<file path="src/rtl/calc_pkg.sv">
// Shared types and constants for the calculator entry sequencer.
package calc_pkg;

  // Sequencer states.
  typedef enum logic [2:0] {
    S_A      = 3'd0,
    S_OP     = 3'd1,
    S_B      = 3'd2,
    S_EXEC   = 3'd3,
    S_WAIT   = 3'd4,
    S_RESULT = 3'd5,
    S_ERR    = 3'd6
  } state_t;

  // Bit positions within the key pulse bus.
  localparam int P_NEXT = 0;
  localparam int P_EQ   = 1;
  localparam int P_CLR  = 2;
  localparam int P_MEM  = 3;
  localparam int P_NEG  = 4;

  // Memory flag bus encodings.
  localparam logic [4:0] MEM_RECALL = 5'b10010;
  localparam logic [4:0] MEM_STORE  = 5'b10001;
  localparam logic [4:0] MEM_IDLE   = 5'b00000;

  // Operation codes.
  localparam logic [1:0] OP_ADD = 2'd0;
  localparam logic [1:0] OP_SUB = 2'd1;
  localparam logic [1:0] OP_MUL = 2'd2;
  localparam logic [1:0] OP_DIV = 2'd3;

  // Error codes.
  localparam logic [1:0] ERR_NONE    = 2'd0;
  localparam logic [1:0] ERR_ALU     = 2'd1;
  localparam logic [1:0] ERR_TIMEOUT = 2'd2;

endpackage

</file>
<file path="src/rtl/calc_seq_ctrl_wait_timer.sv">
// Wait counter for the ALU handshake: cleared on start, counts while
// enabled, flags the terminal count TIMEOUT-1.
module calc_wait_timer #(
  parameter int TIMEOUT = 255,
  parameter int TW      = 8
) (
  input  logic clk,
  input  logic reset,
  input  logic clr_i,
  input  logic en_i,
  output logic tc_o
);

  logic [TW-1:0] cnt_q;
  logic [TW-1:0] cnt_d;

  // Clear takes priority over counting.
  always_comb begin
    cnt_d = cnt_q;
    if (clr_i) begin
      cnt_d = '0;
    end else if (en_i) begin
      cnt_d = cnt_q + 1'b1;
    end
  end

  // Counter register with synchronous reset.
  always_ff @(posedge clk) begin
    if (reset) begin
      cnt_q <= '0;
    end else begin
      cnt_q <= cnt_d;
    end
  end

  assign tc_o = (cnt_q == TW'(TIMEOUT - 1));

endmodule

</file>
<file path="src/rtl/calc_seq_ctrl.sv">
// Calculator entry sequencer: turns key pulses into load flags, runs the
// ALU start/done handshake with a timeout, and emits one-cycle strobes.
module calc_seq_ctrl
  import calc_pkg::*;
#(
  parameter int TIMEOUT = 255,
  parameter int TW      = 8
) (
  input  logic       clk,
  input  logic       reset,
  input  logic [4:0] pulse,
  input  logic [1:0] op_sel,
  input  logic       alu_done,
  input  logic       alu_err,
  output logic       ld_a,
  output logic       ld_op,
  output logic       ld_b,
  output logic [1:0] op_code,
  output logic       alu_start,
  output logic       clear,
  output logic       clear_all,
  output logic       chain_a,
  output logic [4:0] mem_flag,
  output logic       result_valid,
  output logic       err,
  output logic [1:0] err_code
);

  state_t     state_q, state_d;
  logic [1:0] op_code_q, op_code_d;
  logic [1:0] err_code_q, err_code_d;
  logic       alu_start_q, alu_start_d;
  logic       clear_q, clear_d;
  logic       clear_all_q, clear_all_d;
  logic       chain_a_q, chain_a_d;
  logic [4:0] mem_flag_q, mem_flag_d;
  logic       timer_tc;
  logic       unused_neg;

  logic p_next, p_eq, p_clr, p_mem;
  assign p_next     = pulse[P_NEXT];
  assign p_eq       = pulse[P_EQ];
  assign p_clr      = pulse[P_CLR];
  assign p_mem      = pulse[P_MEM];
  // Negate is handled by the sign block, not here.
  assign unused_neg = pulse[P_NEG];

  calc_wait_timer #(
    .TIMEOUT (TIMEOUT),
    .TW      (TW)
  ) u_timer (
    .clk   (clk),
    .reset (reset),
    .clr_i (state_q == S_EXEC),
    .en_i  (state_q == S_WAIT),
    .tc_o  (timer_tc)
  );

  // Next-state and one-shot decode; priority clear > memory > equals > next.
  always_comb begin
    state_d     = state_q;
    op_code_d   = op_code_q;
    err_code_d  = err_code_q;
    alu_start_d = 1'b0;
    clear_d     = 1'b0;
    clear_all_d = 1'b0;
    chain_a_d   = 1'b0;
    mem_flag_d  = MEM_IDLE;
    case (state_q)
      S_A: begin
        if (p_clr) begin
          clear_d = 1'b1;
        end else if (p_mem) begin
          mem_flag_d = MEM_RECALL;
        end else if (p_next) begin
          state_d = S_OP;
        end
      end
      S_OP: begin
        if (p_clr) begin
          clear_all_d = 1'b1;
          state_d     = S_A;
        end else if (p_next) begin
          op_code_d = op_sel;
          state_d   = S_B;
        end
      end
      S_B: begin
        if (p_clr) begin
          clear_d = 1'b1;
        end else if (p_mem) begin
          mem_flag_d = MEM_RECALL;
        end else if (p_eq || p_next) begin
          state_d = S_EXEC;
        end
      end
      S_EXEC: begin
        alu_start_d = 1'b1;
        state_d     = S_WAIT;
      end
      S_WAIT: begin
        if (p_clr) begin
          clear_all_d = 1'b1;
          state_d     = S_A;
        end else if (alu_done) begin
          if (alu_err) begin
            err_code_d = ERR_ALU;
            state_d    = S_ERR;
          end else begin
            state_d = S_RESULT;
          end
        end else if (timer_tc) begin
          err_code_d = ERR_TIMEOUT;
          state_d    = S_ERR;
        end
      end
      S_RESULT: begin
        if (p_clr) begin
          clear_all_d = 1'b1;
          state_d     = S_A;
        end else if (p_mem) begin
          mem_flag_d = MEM_STORE;
        end else if (p_eq) begin
          chain_a_d = 1'b1;
          state_d   = S_EXEC;
        end else if (p_next) begin
          chain_a_d = 1'b1;
          state_d   = S_OP;
        end
      end
      S_ERR: begin
        if (p_clr) begin
          clear_all_d = 1'b1;
          err_code_d  = ERR_NONE;
          state_d     = S_A;
        end
      end
      default: begin
        state_d = S_A;
      end
    endcase
  end

  // State, latched operation/error and one-shot registers.
  always_ff @(posedge clk) begin
    if (reset) begin
      state_q     <= S_A;
      op_code_q   <= OP_ADD;
      err_code_q  <= ERR_NONE;
      alu_start_q <= 1'b0;
      clear_q     <= 1'b0;
      clear_all_q <= 1'b0;
      chain_a_q   <= 1'b0;
      mem_flag_q  <= MEM_IDLE;
    end else begin
      state_q     <= state_d;
      op_code_q   <= op_code_d;
      err_code_q  <= err_code_d;
      alu_start_q <= alu_start_d;
      clear_q     <= clear_d;
      clear_all_q <= clear_all_d;
      chain_a_q   <= chain_a_d;
      mem_flag_q  <= mem_flag_d;
    end
  end

  assign ld_a         = (state_q == S_A);
  assign ld_op        = (state_q == S_OP);
  assign ld_b         = (state_q == S_B);
  assign result_valid = (state_q == S_RESULT);
  assign err          = (state_q == S_ERR);
  assign op_code      = op_code_q;
  assign err_code     = err_code_q;
  assign alu_start    = alu_start_q;
  assign clear        = clear_q;
  assign clear_all    = clear_all_q;
  assign chain_a      = chain_a_q;
  assign mem_flag     = mem_flag_q;

endmodule

</file>
<file path="config.mk">
export PLATFORM = asap7
export DESIGN_NAME = calc_seq_ctrl
export DESIGN_NICKNAME = d
export VERILOG_FILES = /design/src/rtl/calc_pkg.sv /design/src/rtl/calc_seq_ctrl_wait_timer.sv /design/src/rtl/calc_seq_ctrl.sv
export SDC_FILE = /design/constraint.sdc
export NUM_CORES = 1
export LEC_CHECK = 0
export BUFFER_PORTS_ARGS = -buffer_cell BUFx4_ASAP7_75t_R
export CAP_MARGIN = 30
export CORE_ASPECT_RATIO = 0.9
export CORE_MARGIN = 0.75
export CORE_UTILIZATION = 45
export CORNER = BC
export CTS_BUF_LIST = BUFx2_ASAP7_75t_R
export DETAILED_ROUTE_END_ITERATION = 8
export PLACE_DENSITY = 0.7
export SETUP_SLACK_MARGIN = 50.0
export SLEW_MARGIN = 20
export SYNTH_ARGS = -nofsm -noshare
export SYNTH_HDL_FRONTEND = slang
export SYNTH_SLANG_ARGS = --single-unit
</file>
<file path="constraint.sdc">
# times in ps, capacitances in fF
create_clock -name clk -period 250 [get_ports clk]
set_clock_uncertainty 20 [all_clocks]
set_input_delay 50 -clock clk [delete_from_list [all_inputs] [get_ports clk]]
set_output_delay 50 -clock clk [all_outputs]
set_load 3 [all_outputs]
</file>
Word-level counts from Yosys, hierarchy flattened
Cells that the tools add are included.
{"block": "word_totals", "reg_bits": 24, "latchBits": 0, "mem_bits_rw": 0, "romBits": 0, "inputBits": 11, "out_inout_bits": 18, "elab_cells": 77, "mem_count": 0}
{"block": "classes", "add_sub_neg": 1, "n_mul": 0, "div": 0, "n_lt_le_gt_ge": 0, "n_eq_ne": 19, "n_shift": 0, "n_mux": 32, "bitwise_logic": 4, "n_reduce_logical": 12}
{"operator": "3-bit two-way mux", "count": 15}
{"operator": "3-bit one-hot mux with 7 select lines", "count": 1}
{"operator": "5-bit two-way mux", "count": 4}
{"operator": "2-bit two-way mux", "count": 6}
{"operator": "2-bit != test (second input constant)", "count": 6}
{"operator": "3-bit != test (second input constant)", "count": 4}
{"operator": "5-bit one-hot mux with 2 select lines", "count": 1}
{"operator": "3-bit equality test (second input constant)", "count": 3}
{"operator": "9-bit AND reduction", "count": 1}
{"operator": "8-bit by 1-bit adder with 8-bit output (second input constant)", "count": 1}
{"operator": "8-bit equality test (second input constant)", "count": 1}
{"operator": "2-bit OR reduction", "count": 4}
{"operator": "4-bit OR reduction", "count": 2}
{"operator": "3-bit by 2-bit equality test with 1-bit output (second input constant)", "count": 2}
{"operator": "5-bit AND reduction", "count": 1}
{"operator": "1-bit two-way mux", "count": 4}
{"operator": "4-bit != test (second input constant)", "count": 1}
{"operator": "1-bit NOT", "count": 4}
{"operator": "2-bit one-hot mux with 2 select lines", "count": 1}
{"operator": "3-bit by 1-bit equality test with 1-bit output (second input constant)", "count": 1}
{"operator": "3-bit zero test", "count": 1}
{"operator": "3-bit AND reduction", "count": 1}
{"operator": "2-bit by 1-bit != test with 1-bit output (second input constant)", "count": 1}
{"operator": "2-bit nonzero test", "count": 1}
{"operator": "1-bit logical OR", "count": 1}

Depth between registers and ports, before layout
Gate-level depths: netlist of run 1.
{"block": "logic_depth", "word_depth": 5, "ltp_mapped": 7, "depth_no_buf": 5}

Modules after synthesis
Synthesis of run 1 repeated with hierarchy kept, for this count alone.
{"block": "hier_totals", "hier_cells": 136, "hier_area_um2": 17.088}
{"module": "calc_seq_ctrl", "n_inst": 1, "cells_per_inst": 100, "area_per_inst_um2": 11.941, "seq_area_each_um2": 4.082}
{"module": "calc_wait_timer", "n_inst": 1, "cells_per_inst": 36, "area_per_inst_um2": 5.147, "seq_area_each_um2": 2.333}

Worst setup path before layout of run 1
OpenSTA, ideal clock, no wires.
{"block": "synth_path", "kind": "reg-to-reg", "start": "reg state_q[1]", "end": "reg u_timer.cnt_q[7]", "setup_ps": 14.9, "t_arrival_ps": 183.5, "required_time_ps": 215.1, "setup_slack_ps": 31.6, "path_stages_with_launch": 6, "path_buffers": 0, "period_less_slack_ps": 218.4, "cell_sequence": "DFFHQNx1 -> INVx2 -> OR5x1 -> OR5x1 -> XOR2x2 -> AND2x4"}
{"block": "synth_between", "elab_chain_cells": 2, "word_cells_on_any_way": 3, "cone_classes": "eq/ne (2); reduce/logical (1)"}
{"element": "from (decl)", "line": "calc_seq_ctrl.sv:29", "rtl": "state_t state_q, state_d;"}
{"element": "from (signal assigned)", "line": "calc_seq_ctrl.sv:156", "rtl": "state_q <= state_d;"}
{"element": "3-bit by 2-bit equality test with 1-bit output", "line": "calc_seq_ctrl.sv:54", "rtl": ".clr_i (state_q == S_EXEC),"}
{"element": "2-bit OR reduction (no source line)"}
{"element": "to (signal assigned)", "line": "calc_seq_ctrl_wait_timer.sv:32", "rtl": "cnt_q <= cnt_d;"}
{"element": "to (decl)", "line": "calc_seq_ctrl_wait_timer.sv:14", "rtl": "logic [TW-1:0] cnt_q;"}
Several ways; a longest one is shown, not always the timed one.
A chain may end at the register's enable or synchronous reset.

Final worst setup path of run 1
{"block": "layout_path", "start": "reg state_q[0]", "end": "reg u_timer.cnt_q[7]"}
The elaborated chain is that of the path after synthesis.

==> flow_summary.json, run 1 <==
{
  "clockBufferDepth": 2,
  "worst_slew_pin_slew_ps": 44.3,
  "swShare_pct": 35.9,
  "final_nets": 196,
  "register_area_um2": 6.46,
  "syn-mean-instance-area_um2": 0.124,
  "async_flop_share_pct": 0,
  "synthTopCellsByCount": "DFFHQNx1 (22), INVx1 (17), AND3x1 (12)",
  "cts_tree": "done",
  "post_drt_wl_per_cell_um": 1.52,
  "outcome": "finished, final reports clean",
  "yosysSeqAreaShare_pct": 36.8,
  "drc": 0,
  "critical_path_class": "register to register",
  "power_density_nw_per_um2": 24500,
  "yosysWarnings": 1,
  "via_per_inst": 6.14,
  "multi_input_area_um2": 9.58,
  "leakage_nw": 17.5,
  "cts_root_buf": "BUFx2",
  "overflow": 0,
  "coreArea_um2": 37.0,
  "finalHoldViolCount": 0,
  "utilization_pct": 64.9,
  "p_switching_w": 0.000212,
  "vias": 1387,
  "timing.setup.tns_ps": 0,
  "synth_top_area_cell": "DFFHQNx1",
  "power_frac_seq_pct": 30.2,
  "cpMostUsedCell": "OR5x1",
  "layout_setup_ws_ps": 24.9,
  "fill_cells": 177,
  "cp_max_fo": 7,
  "io_pins": 29,
  "synth_top_cell_area_share_pct": 36.8,
  "die_w_um": 8.06,
  "wirelength_um": 343,
  "antenna_cells": 0,
  "ir_worst_vdd_v": 0.00642,
  "cp_num_buf_inv": 2,
  "fin_crit_ps": 225,
  "max_freq_ghz": 4.44,
  "m4_length_um": 26,
  "dr_wl_m3_um": 158,
  "detail-route-antenna-nets": 0,
  "critPathTopFamily": "simple AND/OR/NAND/NOR gates",
  "slowest_stage": "DFFHQNx2",
  "p_clk_share_pct": 10.6,
  "clkSinkCount": 22,
  "fp.dieH_um": 7.40,
  "place_ws_ps": 20.6,
  "syn_area_um2": 17.4,
  "areaGrowthSynthToFinish_pct": 38.1,
  "crit_required_ps": 260,
  "crit_chain": "BUFx6f, INVx5, OR5x1, OR5x1, XOR2x2, AND2x4",
  "h-tree-depth": 1,
  "holdCritPathClass": "input port to register",
  "rsz0062_at_grt": "true",
  "relSlewSlack_pct": 86.2,
  "final_area_um2": 24.1,
  "finalSetupViolCount": 0,
  "synth_cell_types": 28,
  "core.rowCount": 21,
  "wl_m2_um": 147,
  "die-area_um2": 59.6,
  "grt_max_degree": 15,
  "clk_pin_slew_ps": 30,
  "critPathMaxStageDelay_ps": 52,
  "fin_crit_sh_pct": 90.1,
  "cts_hold_repair.buffers": 0,
  "clk_latency_ps": 36,
  "synthTopCellsByArea": "DFFHQNx1 (37%), AND3x1 (6.0%), AND4x1 (5.3%)",
  "numCtsBuffers": 3,
  "grt_pass1_vias": 1254,
  "portBuffers": 25,
  "syn-instance-count": 140,
  "place.gp.congestion": 0.506,
  "synth_flop_cell": "DFFHQNx1",
  "gr-usage-all-layers_pct": 7.20,
  "dp_hpwl_um": 234,
  "start_util_pct": 47.0,
  "intPower_w": 0.000379,
  "end_kind": "register",
  "drive_above_1_share_pct": 48.4,
  "synth.most_common_cell": "DFFHQNx1",
  "maxCapViolCount": 0,
  "cp-start-kind": "register",
  "pwr-share-comb_pct": 59.2,
  "dpl_cell_area_um2": 20.8,
  "slew_violations": 0,
  "ys_ff_latch": 22,
  "critPathArrivalTime_ps": 235,
  "grt_pass1_wl_um": 551,
  "drt_iter0_drc": 23,
  "firstDrtPassIters": 3
}
## power by group through the flow
stage	combinational, W	clock [W]	sequential [W]
after global placement	0.000234	0	0.000187
after global routing	0.000364	0.0000669	0.000179
final	0.000350	0.0000627	0.000178
after detailed placement	0.000234	0	0.000187
after floorplan	0.000201	0	0.000178
after CTS	0.000305	0.0000637	0.000179
## cell usage in the layout (no fill, tap or decap), drive strengths merged, types with 6 or more instances in the layout
| master | count |
|---|---|
| OR2 | 6 |
| DFFHQN | 22 |
| OA211 | 6 |
| AND2 | 7 |
| AND4 | 9 |
| INV | 21 |
| OR4 | 7 |
| AND3 | 12 |
| NAND2 | 8 |
| NOR2 | 6 |
| BUF | 51 |
## state kept, by name, indices dropped and copies added, names as in the netlist
signal	count
alu_start	1
u_timer.cnt_q	8
err_code	2
op_code	2
clear_all	1
clear	1
mem_flag	3
chain_a	1
state_q	3
## final timing paths
kind	slack, ps	startpoint	to	depth (start not counted)
min reg2reg	30	u_timer.cnt_q[6]$_SDFFE_PP0P_	u_timer.cnt_q[6]$_SDFFE_PP0P_	2
max reg2reg	25	state_q[0]$_SDFFE_PP0P_	u_timer.cnt_q[7]$_SDFFE_PP0P_	6
min	6	reset	alu_start$_SDFF_PP0_	2
max	25	state_q[0]$_SDFFE_PP0P_	u_timer.cnt_q[7]$_SDFFE_PP0P_	6
## per-stage QoR
step / hold WS [ps] / power, W / cells
CTS: 4.97 / 0.000547 / 217
floorplan: 25.3 / 0.000379 / 141
global placement: 28.0 / 0.000421 / 202
global route: 4.36 / 0.000610 / 226
detailed placement: 28.2 / 0.000421 / 202
finish: 5.84 / 0.000590 / 226
## cells by family after synthesis
logic type	share of synthesized area [%]
other	0.251
XOR/XNOR	2.76
AND/OR/NAND/NOR	35.3
buffers and inverters	9.79
flip-flops	36.8
AO/OA/AOI/OAI	15.1
## worst register-to-register path, stage delays in order (launching register included)
cell and delay (ps):
DFFHQNx2 52, BUFx6f 18, INVx5 7, OR5x1 42, OR5x1 40, XOR2x2 27, AND2x4 13
## per-layer routing
| layer | share of wire (%) | track usage, % | vias to the layer above |
|---|---|---|---|
| M2 | 43 | 17.2 | 729 |
| M6 | 0 | 0 | 0 |
| M4 | 7.6 | 1.51 | 15 |
| M7 | 0 | 0 | - |
| M5 | 3.2 | 2.75 | 0 |
| M1 | - | - | 567 |
| M3 | 46 | 13.7 | 76 |
## layout make-up
class,count,share of cell area (%)
well taps,42,5.09
multi-input cells,88,39.8
flip-flops and latches,22,26.8
repair buffers,48,22.5
clock buffers,3,0.909
clock inverters,1,0.303
inverters,20,4.18
tie cells,2,0.364
## timing repair
item                                    CTS  global route
endpoints found under the setup margin   12            16
cloned                                    0             1
setup buffers                            11             8
pin swaps                                10            13
resized for setup                        23            11
Note: power is estimated with default switching activity, not from simulation.
==> run 2, diff against run 1 <==
==> constraint.sdc (replaced) <==
# times in ps, capacitances in fF
create_clock -name clk -period 280 [get_ports clk]
set_clock_uncertainty 20 [all_clocks]
set_input_delay 56 -clock clk [delete_from_list [all_inputs] [get_ports clk]]
set_output_delay 56 -clock clk [all_outputs]
set_load 3 [all_outputs]
==> run 2 against run 1 <==
  * First-iteration DRC count is 74% lower
  * Combinational power down 25%
  * Routed wire length fell by 5.5%
==> flow_summary.json, run 2 (synthesized netlist as in run 1, its figures left out) <==
{
  "crit_required_ps": 204,
  "coreArea_um2": 37.0,
  "overflow": 0,
  "maxCapViolCount": 0,
  "hold_start": "reset",
  "io_pins": 29,
  "fin_crit_sh_pct": 81.8,
  "numCtsBuffers": 3,
  "worstReg2RegEnd": "u_timer.cnt_q[7]$_SDFFE_PP0P_",
  "grt_max_degree": 17,
  "fin_crit_ps": 229,
  "cts_hold_repair.buffers": 0,
  "rsz0062_at_grt": "true",
  "post_drt_wl_per_cell_um": 1.49,
  "largest_reg_flops": 8,
  "final_cell_mix": "BUFx4 (24), DFFHQNx1 (21), INVx1 (17)",
  "cts_tree": "done",
  "vias": 1336,
  "clockBufferDepth": 2,
  "clkSinkCount": 22,
  "slew_violations": 0,
  "cp-start-kind": "register",
  "die_w_um": 8.06,
  "max_freq_ghz": 4.36,
  "drt_iter0_drc": 6,
  "h-tree-depth": 1,
  "holdWs_ps": 11.1,
  "dp_hpwl_um": 236,
  "cts_root_buf": "BUFx2",
  "timing.setup.tns_ps": 0,
  "areaGrowthSynthToFinish_pct": 28.2,
  "reg2regPathDepth": 6,
  "power_density_nw_per_um2": 21300,
  "core.rowCount": 21,
  "firstDrtPassIters": 4,
  "die-area_um2": 59.6,
  "place.gp.congestion": 0.509,
  "final_common_cell": "BUFx4",
  "min_path_cells": 2,
  "finalHoldViolCount": 0,
  "drc": 0,
  "r2r_slack_ps": 55,
  "fill_cells": 222,
  "fp.dieH_um": 7.40,
  "layout_setup_ws_ps": 50.9,
  "outcome": "finished, final reports clean",
  "min_to": "state_q[0]$_SDFFE_PP0P_",
  "clk_latency_ps": 36,
  "grt_pass1_wl_um": 531,
  "detail-route-antenna-nets": 0,
  "crit-reg2reg-launch": "state_q[0]$_SDFFE_PP0P_",
  "grt_pass1_vias": 1278,
  "place_ws_ps": 56.4,
  "cp_max_fo": 12,
  "top_register": "u_timer.cnt_q",
  "portBuffers": 25,
  "leakage_nw": 14.7,
  "critical_path_class": "register to output pin",
  "finalSetupViolCount": 0,
  "via_per_inst": 6.16,
  "wirelength_um": 324,
  "holdCritPathClass": "input port to register",
  "start_util_pct": 47.0,
  "gr-usage-all-layers_pct": 6.98,
  "ir_worst_vdd_v": 0.00645,
  "final_nets": 187,
  "end_kind": "output pin",
  "relSlewSlack_pct": 86.5,
  "drive_above_1_share_pct": 44.0,
  "clk_pin_slew_ps": 29,
  "critPathArrivalTime_ps": 153,
  "worst_slew_pin_slew_ps": 43.3,
  "antenna_cells": 0
}
## run 2: cell type report
type | count | area (um2) | area share [%]
multi-input combinational | 88 | 9.45 | 42.3
clock buffer | 3 | 0.219 | 0.979
timing repair buffer | 39 | 3.91 | 17.5
inverter | 20 | 0.962 | 4.31
clock inverter | 1 | 0.0583 | 0.261
tap | 42 | 1.22 | 5.48
tie | 2 | 0.0875 | 0.392
sequential | 22 | 6.43 | 28.8
## run 2: worst max-delay path by stage
stage | startpoint | end | slack (ps) | cells past startpoint
after floorplan | state_q[1]$_SDFFE_PP0P_ | u_timer.cnt_q[7]$_SDFFE_PP0P_ | 62 | 5
after global placement | pulse[3] | state_q[1]$_SDFFE_PP0P_ | 57 | 6
after detailed placement | pulse[3] | state_q[1]$_SDFFE_PP0P_ | 56 | 6
after CTS | state_q[0]$_SDFFE_PP0P_ | err | 51 | 3
after global routing | state_q[2]$_SDFFE_PP0P_ | err | 47 | 3
final | state_q[0]$_SDFFE_PP0P_ | err | 51 | 3
## run 2: worst max-delay path, stage by stage, from the launching register on
cell      delay, ps
DFFHQNx1         46
BUFx6f           19
AND3x2           27
BUFx4            22
## run 2: what timing repair did
action / in CTS / in global routing
setup endpoints to repair: 5 / 3
gates resized for setup: 6 / 2
gates cloned: 0 / 0
setup buffers: 5 / 6
pin swaps: 0 / 2
## run 2: metal layers
metal,part of all wire [%],routed length (um),track usage [%],vias up
M1,-,-,-,550
M5,4.6,15,2.51,0
M6,0,0,0,0
M4,9.0,29,1.98,18
M7,0,0,0,-
M2,40,130,15.6,687
M3,46,149,13.9,81
## run 2: metrics by stage
stage / total power [W] / cell area, um2 / util [%] / std cells
2_1_floorplan: 0.000336 / 17.5 / - / 141
3_3_place_gp: 0.000379 / 20.8 / 56.2 / 202
3_5_place_dp: 0.000380 / 20.8 / 56.2 / 202
4_1_cts: 0.000456 / 21.7 / 58.7 / 211
5_1_grt: 0.000490 / 22.3 / 60.3 / 217
6_report: 0.000475 / 22.3 / 60.3 / 217
## run 2: report_power, final
| part | internal (W) | switching [W] |
|---|---|---|
| combinational | 0.000136 | 0.000128 |
| sequential | 0.000147 | 0.0000105 |
| clock | 0.0000159 | 0.0000384 |
| total | 0.000298 | 0.000177 |
==> run 3, diff against run 2 <==
==> constraint.sdc (replaced) <==
# times in ps, capacitances in fF
create_clock -name clk -period 212 [get_ports clk]
set_clock_uncertainty 20 [all_clocks]
set_input_delay 42.4 -clock clk [delete_from_list [all_inputs] [get_ports clk]]
set_output_delay 42.4 -clock clk [all_outputs]
set_load 3 [all_outputs]
==> run 3 against run 2 <==
  * Non-clock buffer count increased by 22
  * Routed wire length increased by 17%
  * Final area increased by 16%
  * Clock-buffer cell count unchanged
  * Clock power increased by 39%
  * Combinational power increased by 84%
  * Via count increased by 11%
  * Global-route usage increased by 1.2 points
  * Highest routed layer unchanged
  * Cell count increased by 10%
==> flow_summary.json, run 3 (synthesized netlist as in run 1, its figures left out) <==
{
  "outcome": "finished, final reports clean",
  "top_register": "u_timer.cnt_q",
  "reg2regPathDepth": 7,
  "areaGrowthSynthToFinish_pct": 49.0,
  "power_density_nw_per_um2": 29400,
  "firstDrtPassIters": 2,
  "max_freq_ghz": 4.72,
  "critPathMaxStageDelay_ps": 44,
  "min_path_cells": 2,
  "drc": 0,
  "clockBufferDepth": 2,
  "clk_latency_ps": 36,
  "timing.setup.tns_ps": 0,
  "largest_reg_flops": 8,
  "cp-start-kind": "register",
  "relSlewSlack_pct": 86.8,
  "fill_cells": 196,
  "leakage_nw": 19.6,
  "clkSinkCount": 22,
  "final_common_cell": "BUFx3",
  "drive_above_1_share_pct": 53.8,
  "final_area_um2": 26.0,
  "core.rowCount": 21,
  "die-area_um2": 59.6,
  "worst_slew_pin_slew_ps": 42.2,
  "post_drt_wl_per_cell_um": 1.59,
  "critPathArrivalTime_ps": 150,
  "rsz0062_at_grt": "true",
  "die_w_um": 8.06,
  "fp.dieH_um": 7.40,
  "fin_crit_sh_pct": 100,
  "finalSetupViolCount": 0,
  "vias": 1489,
  "antenna_cells": 0,
  "slew_violations": 0,
  "end_kind": "output pin",
  "portBuffers": 25,
  "cts_tree": "done",
  "dpl_cell_area_um2": 21.8,
  "cp_max_fo": 2,
  "fin_crit_ps": 212,
  "drt_iter0_drc": 29,
  "dp_hpwl_um": 250,
  "critical_path_class": "register to output pin",
  "coreArea_um2": 37.0,
  "ir_worst_vdd_v": 0.00828,
  "detail-route-antenna-nets": 0,
  "finalHoldViolCount": 0,
  "io_pins": 29,
  "via_per_inst": 6.23,
  "final_nets": 209,
  "cts_root_buf": "BUFx2",
  "grt_pass1_vias": 1407,
  "holdCritPathClass": "input port to register",
  "gr-usage-all-layers_pct": 8.23,
  "slowest_stage": "DFFHQNx1",
  "start_util_pct": 47.0,
  "crit_chain": "BUFx3, INVx5, BUFx6f, AND3x1, BUFx4f",
  "final_cell_mix": "BUFx3 (21), DFFHQNx1 (20), BUFx6f (17)",
  "numCtsBuffers": 3,
  "maxCapViolCount": 0,
  "h-tree-depth": 1,
  "grt_max_degree": 14,
  "place.gp.congestion": 0.502,
  "overflow": 0,
  "grt_pass1_wl_um": 619,
  "crit_required_ps": 150,
  "clk_pin_slew_ps": 29,
  "wirelength_um": 380
}
## run 3: cell type report
class / instances / area, um2 / share of cell area (%)
well taps: 42 / 1.22 / 4.72
tie cells: 2 / 0.0875 / 0.337
multi-input cells: 88 / 10.0 / 38.7
repair buffers: 61 / 6.82 / 26.3
flip-flops and latches: 22 / 6.44 / 24.8
inverters: 20 / 1.05 / 4.04
clock buffers: 3 / 0.219 / 0.842
clock inverters: 1 / 0.0729 / 0.281
## run 3: per-layer routing
layer	wire [um]	vias to the layer above	global-route usage, %
M1	-	593	-
M3	192	90	17.8
M6	0	0	0
M2	143	790	16.7
M5	9	0	2.75
M7	0	-	0
M4	35	16	2.74
## run 3: critical path, delay by kind of cell, from the launching register on
kind | cells | cell delay [ps]
buffers and inverters | 4 | 50
AND/OR/NAND/NOR | 1 | 18
flip-flops | 1 | 44
## run 3: through the flow
stage	instances	hold slack (ps)	setup slack [ps]	utilization (%)	total power, W
final	239	2.93	0.0567	70.1	0.000765
after global routing	239	2.06	-5.32	70.1	0.000786
after CTS	238	2.56	0.619	69.0	0.000740
after detailed placement	212	27.9	-2.01	59.0	0.000534
after global placement	212	28.3	0.246	59.0	0.000532
after floorplan	141	17.7	-2.67	-	0.000456
## run 3: what timing repair did
item / in CTS / in global routing
cloned: 0 / 0
pin swaps: 24 / 18
hold endpoints to repair: 2 / 0
endpoints found under the setup margin: 32 / 34
gates resized for setup: 45 / 7
hold buffers: 1 / 0
setup buffers: 21 / 1
## run 3: where the power goes
| group | internal [W] | leakage, nW | switching (W) | total [W] |
|---|---|---|---|---|
| registers | 0.000193 | 3.70 | 0.0000123 | 0.000206 |
| logic | 0.000274 | 15.7 | 0.000209 | 0.000484 |
| clock network | 0.0000222 | 0.179 | 0.0000531 | 0.0000753 |
| total | 0.000490 | 19.6 | 0.000275 | 0.000765 |
## run 3: final timing paths
kind	start	endpoint	slack [ps]
max	state_q[0]$_SDFFE_PP0P_	ld_op	0.06
min	pulse[3]	mem_flag[0]$_SDFF_PP0_	3
max reg2reg	state_q[0]$_SDFFE_PP0P_	state_q[0]$_SDFFE_PP0P_	7
min reg2reg	u_timer.cnt_q[1]$_SDFFE_PP0P_	u_timer.cnt_q[1]$_SDFFE_PP0P_	29
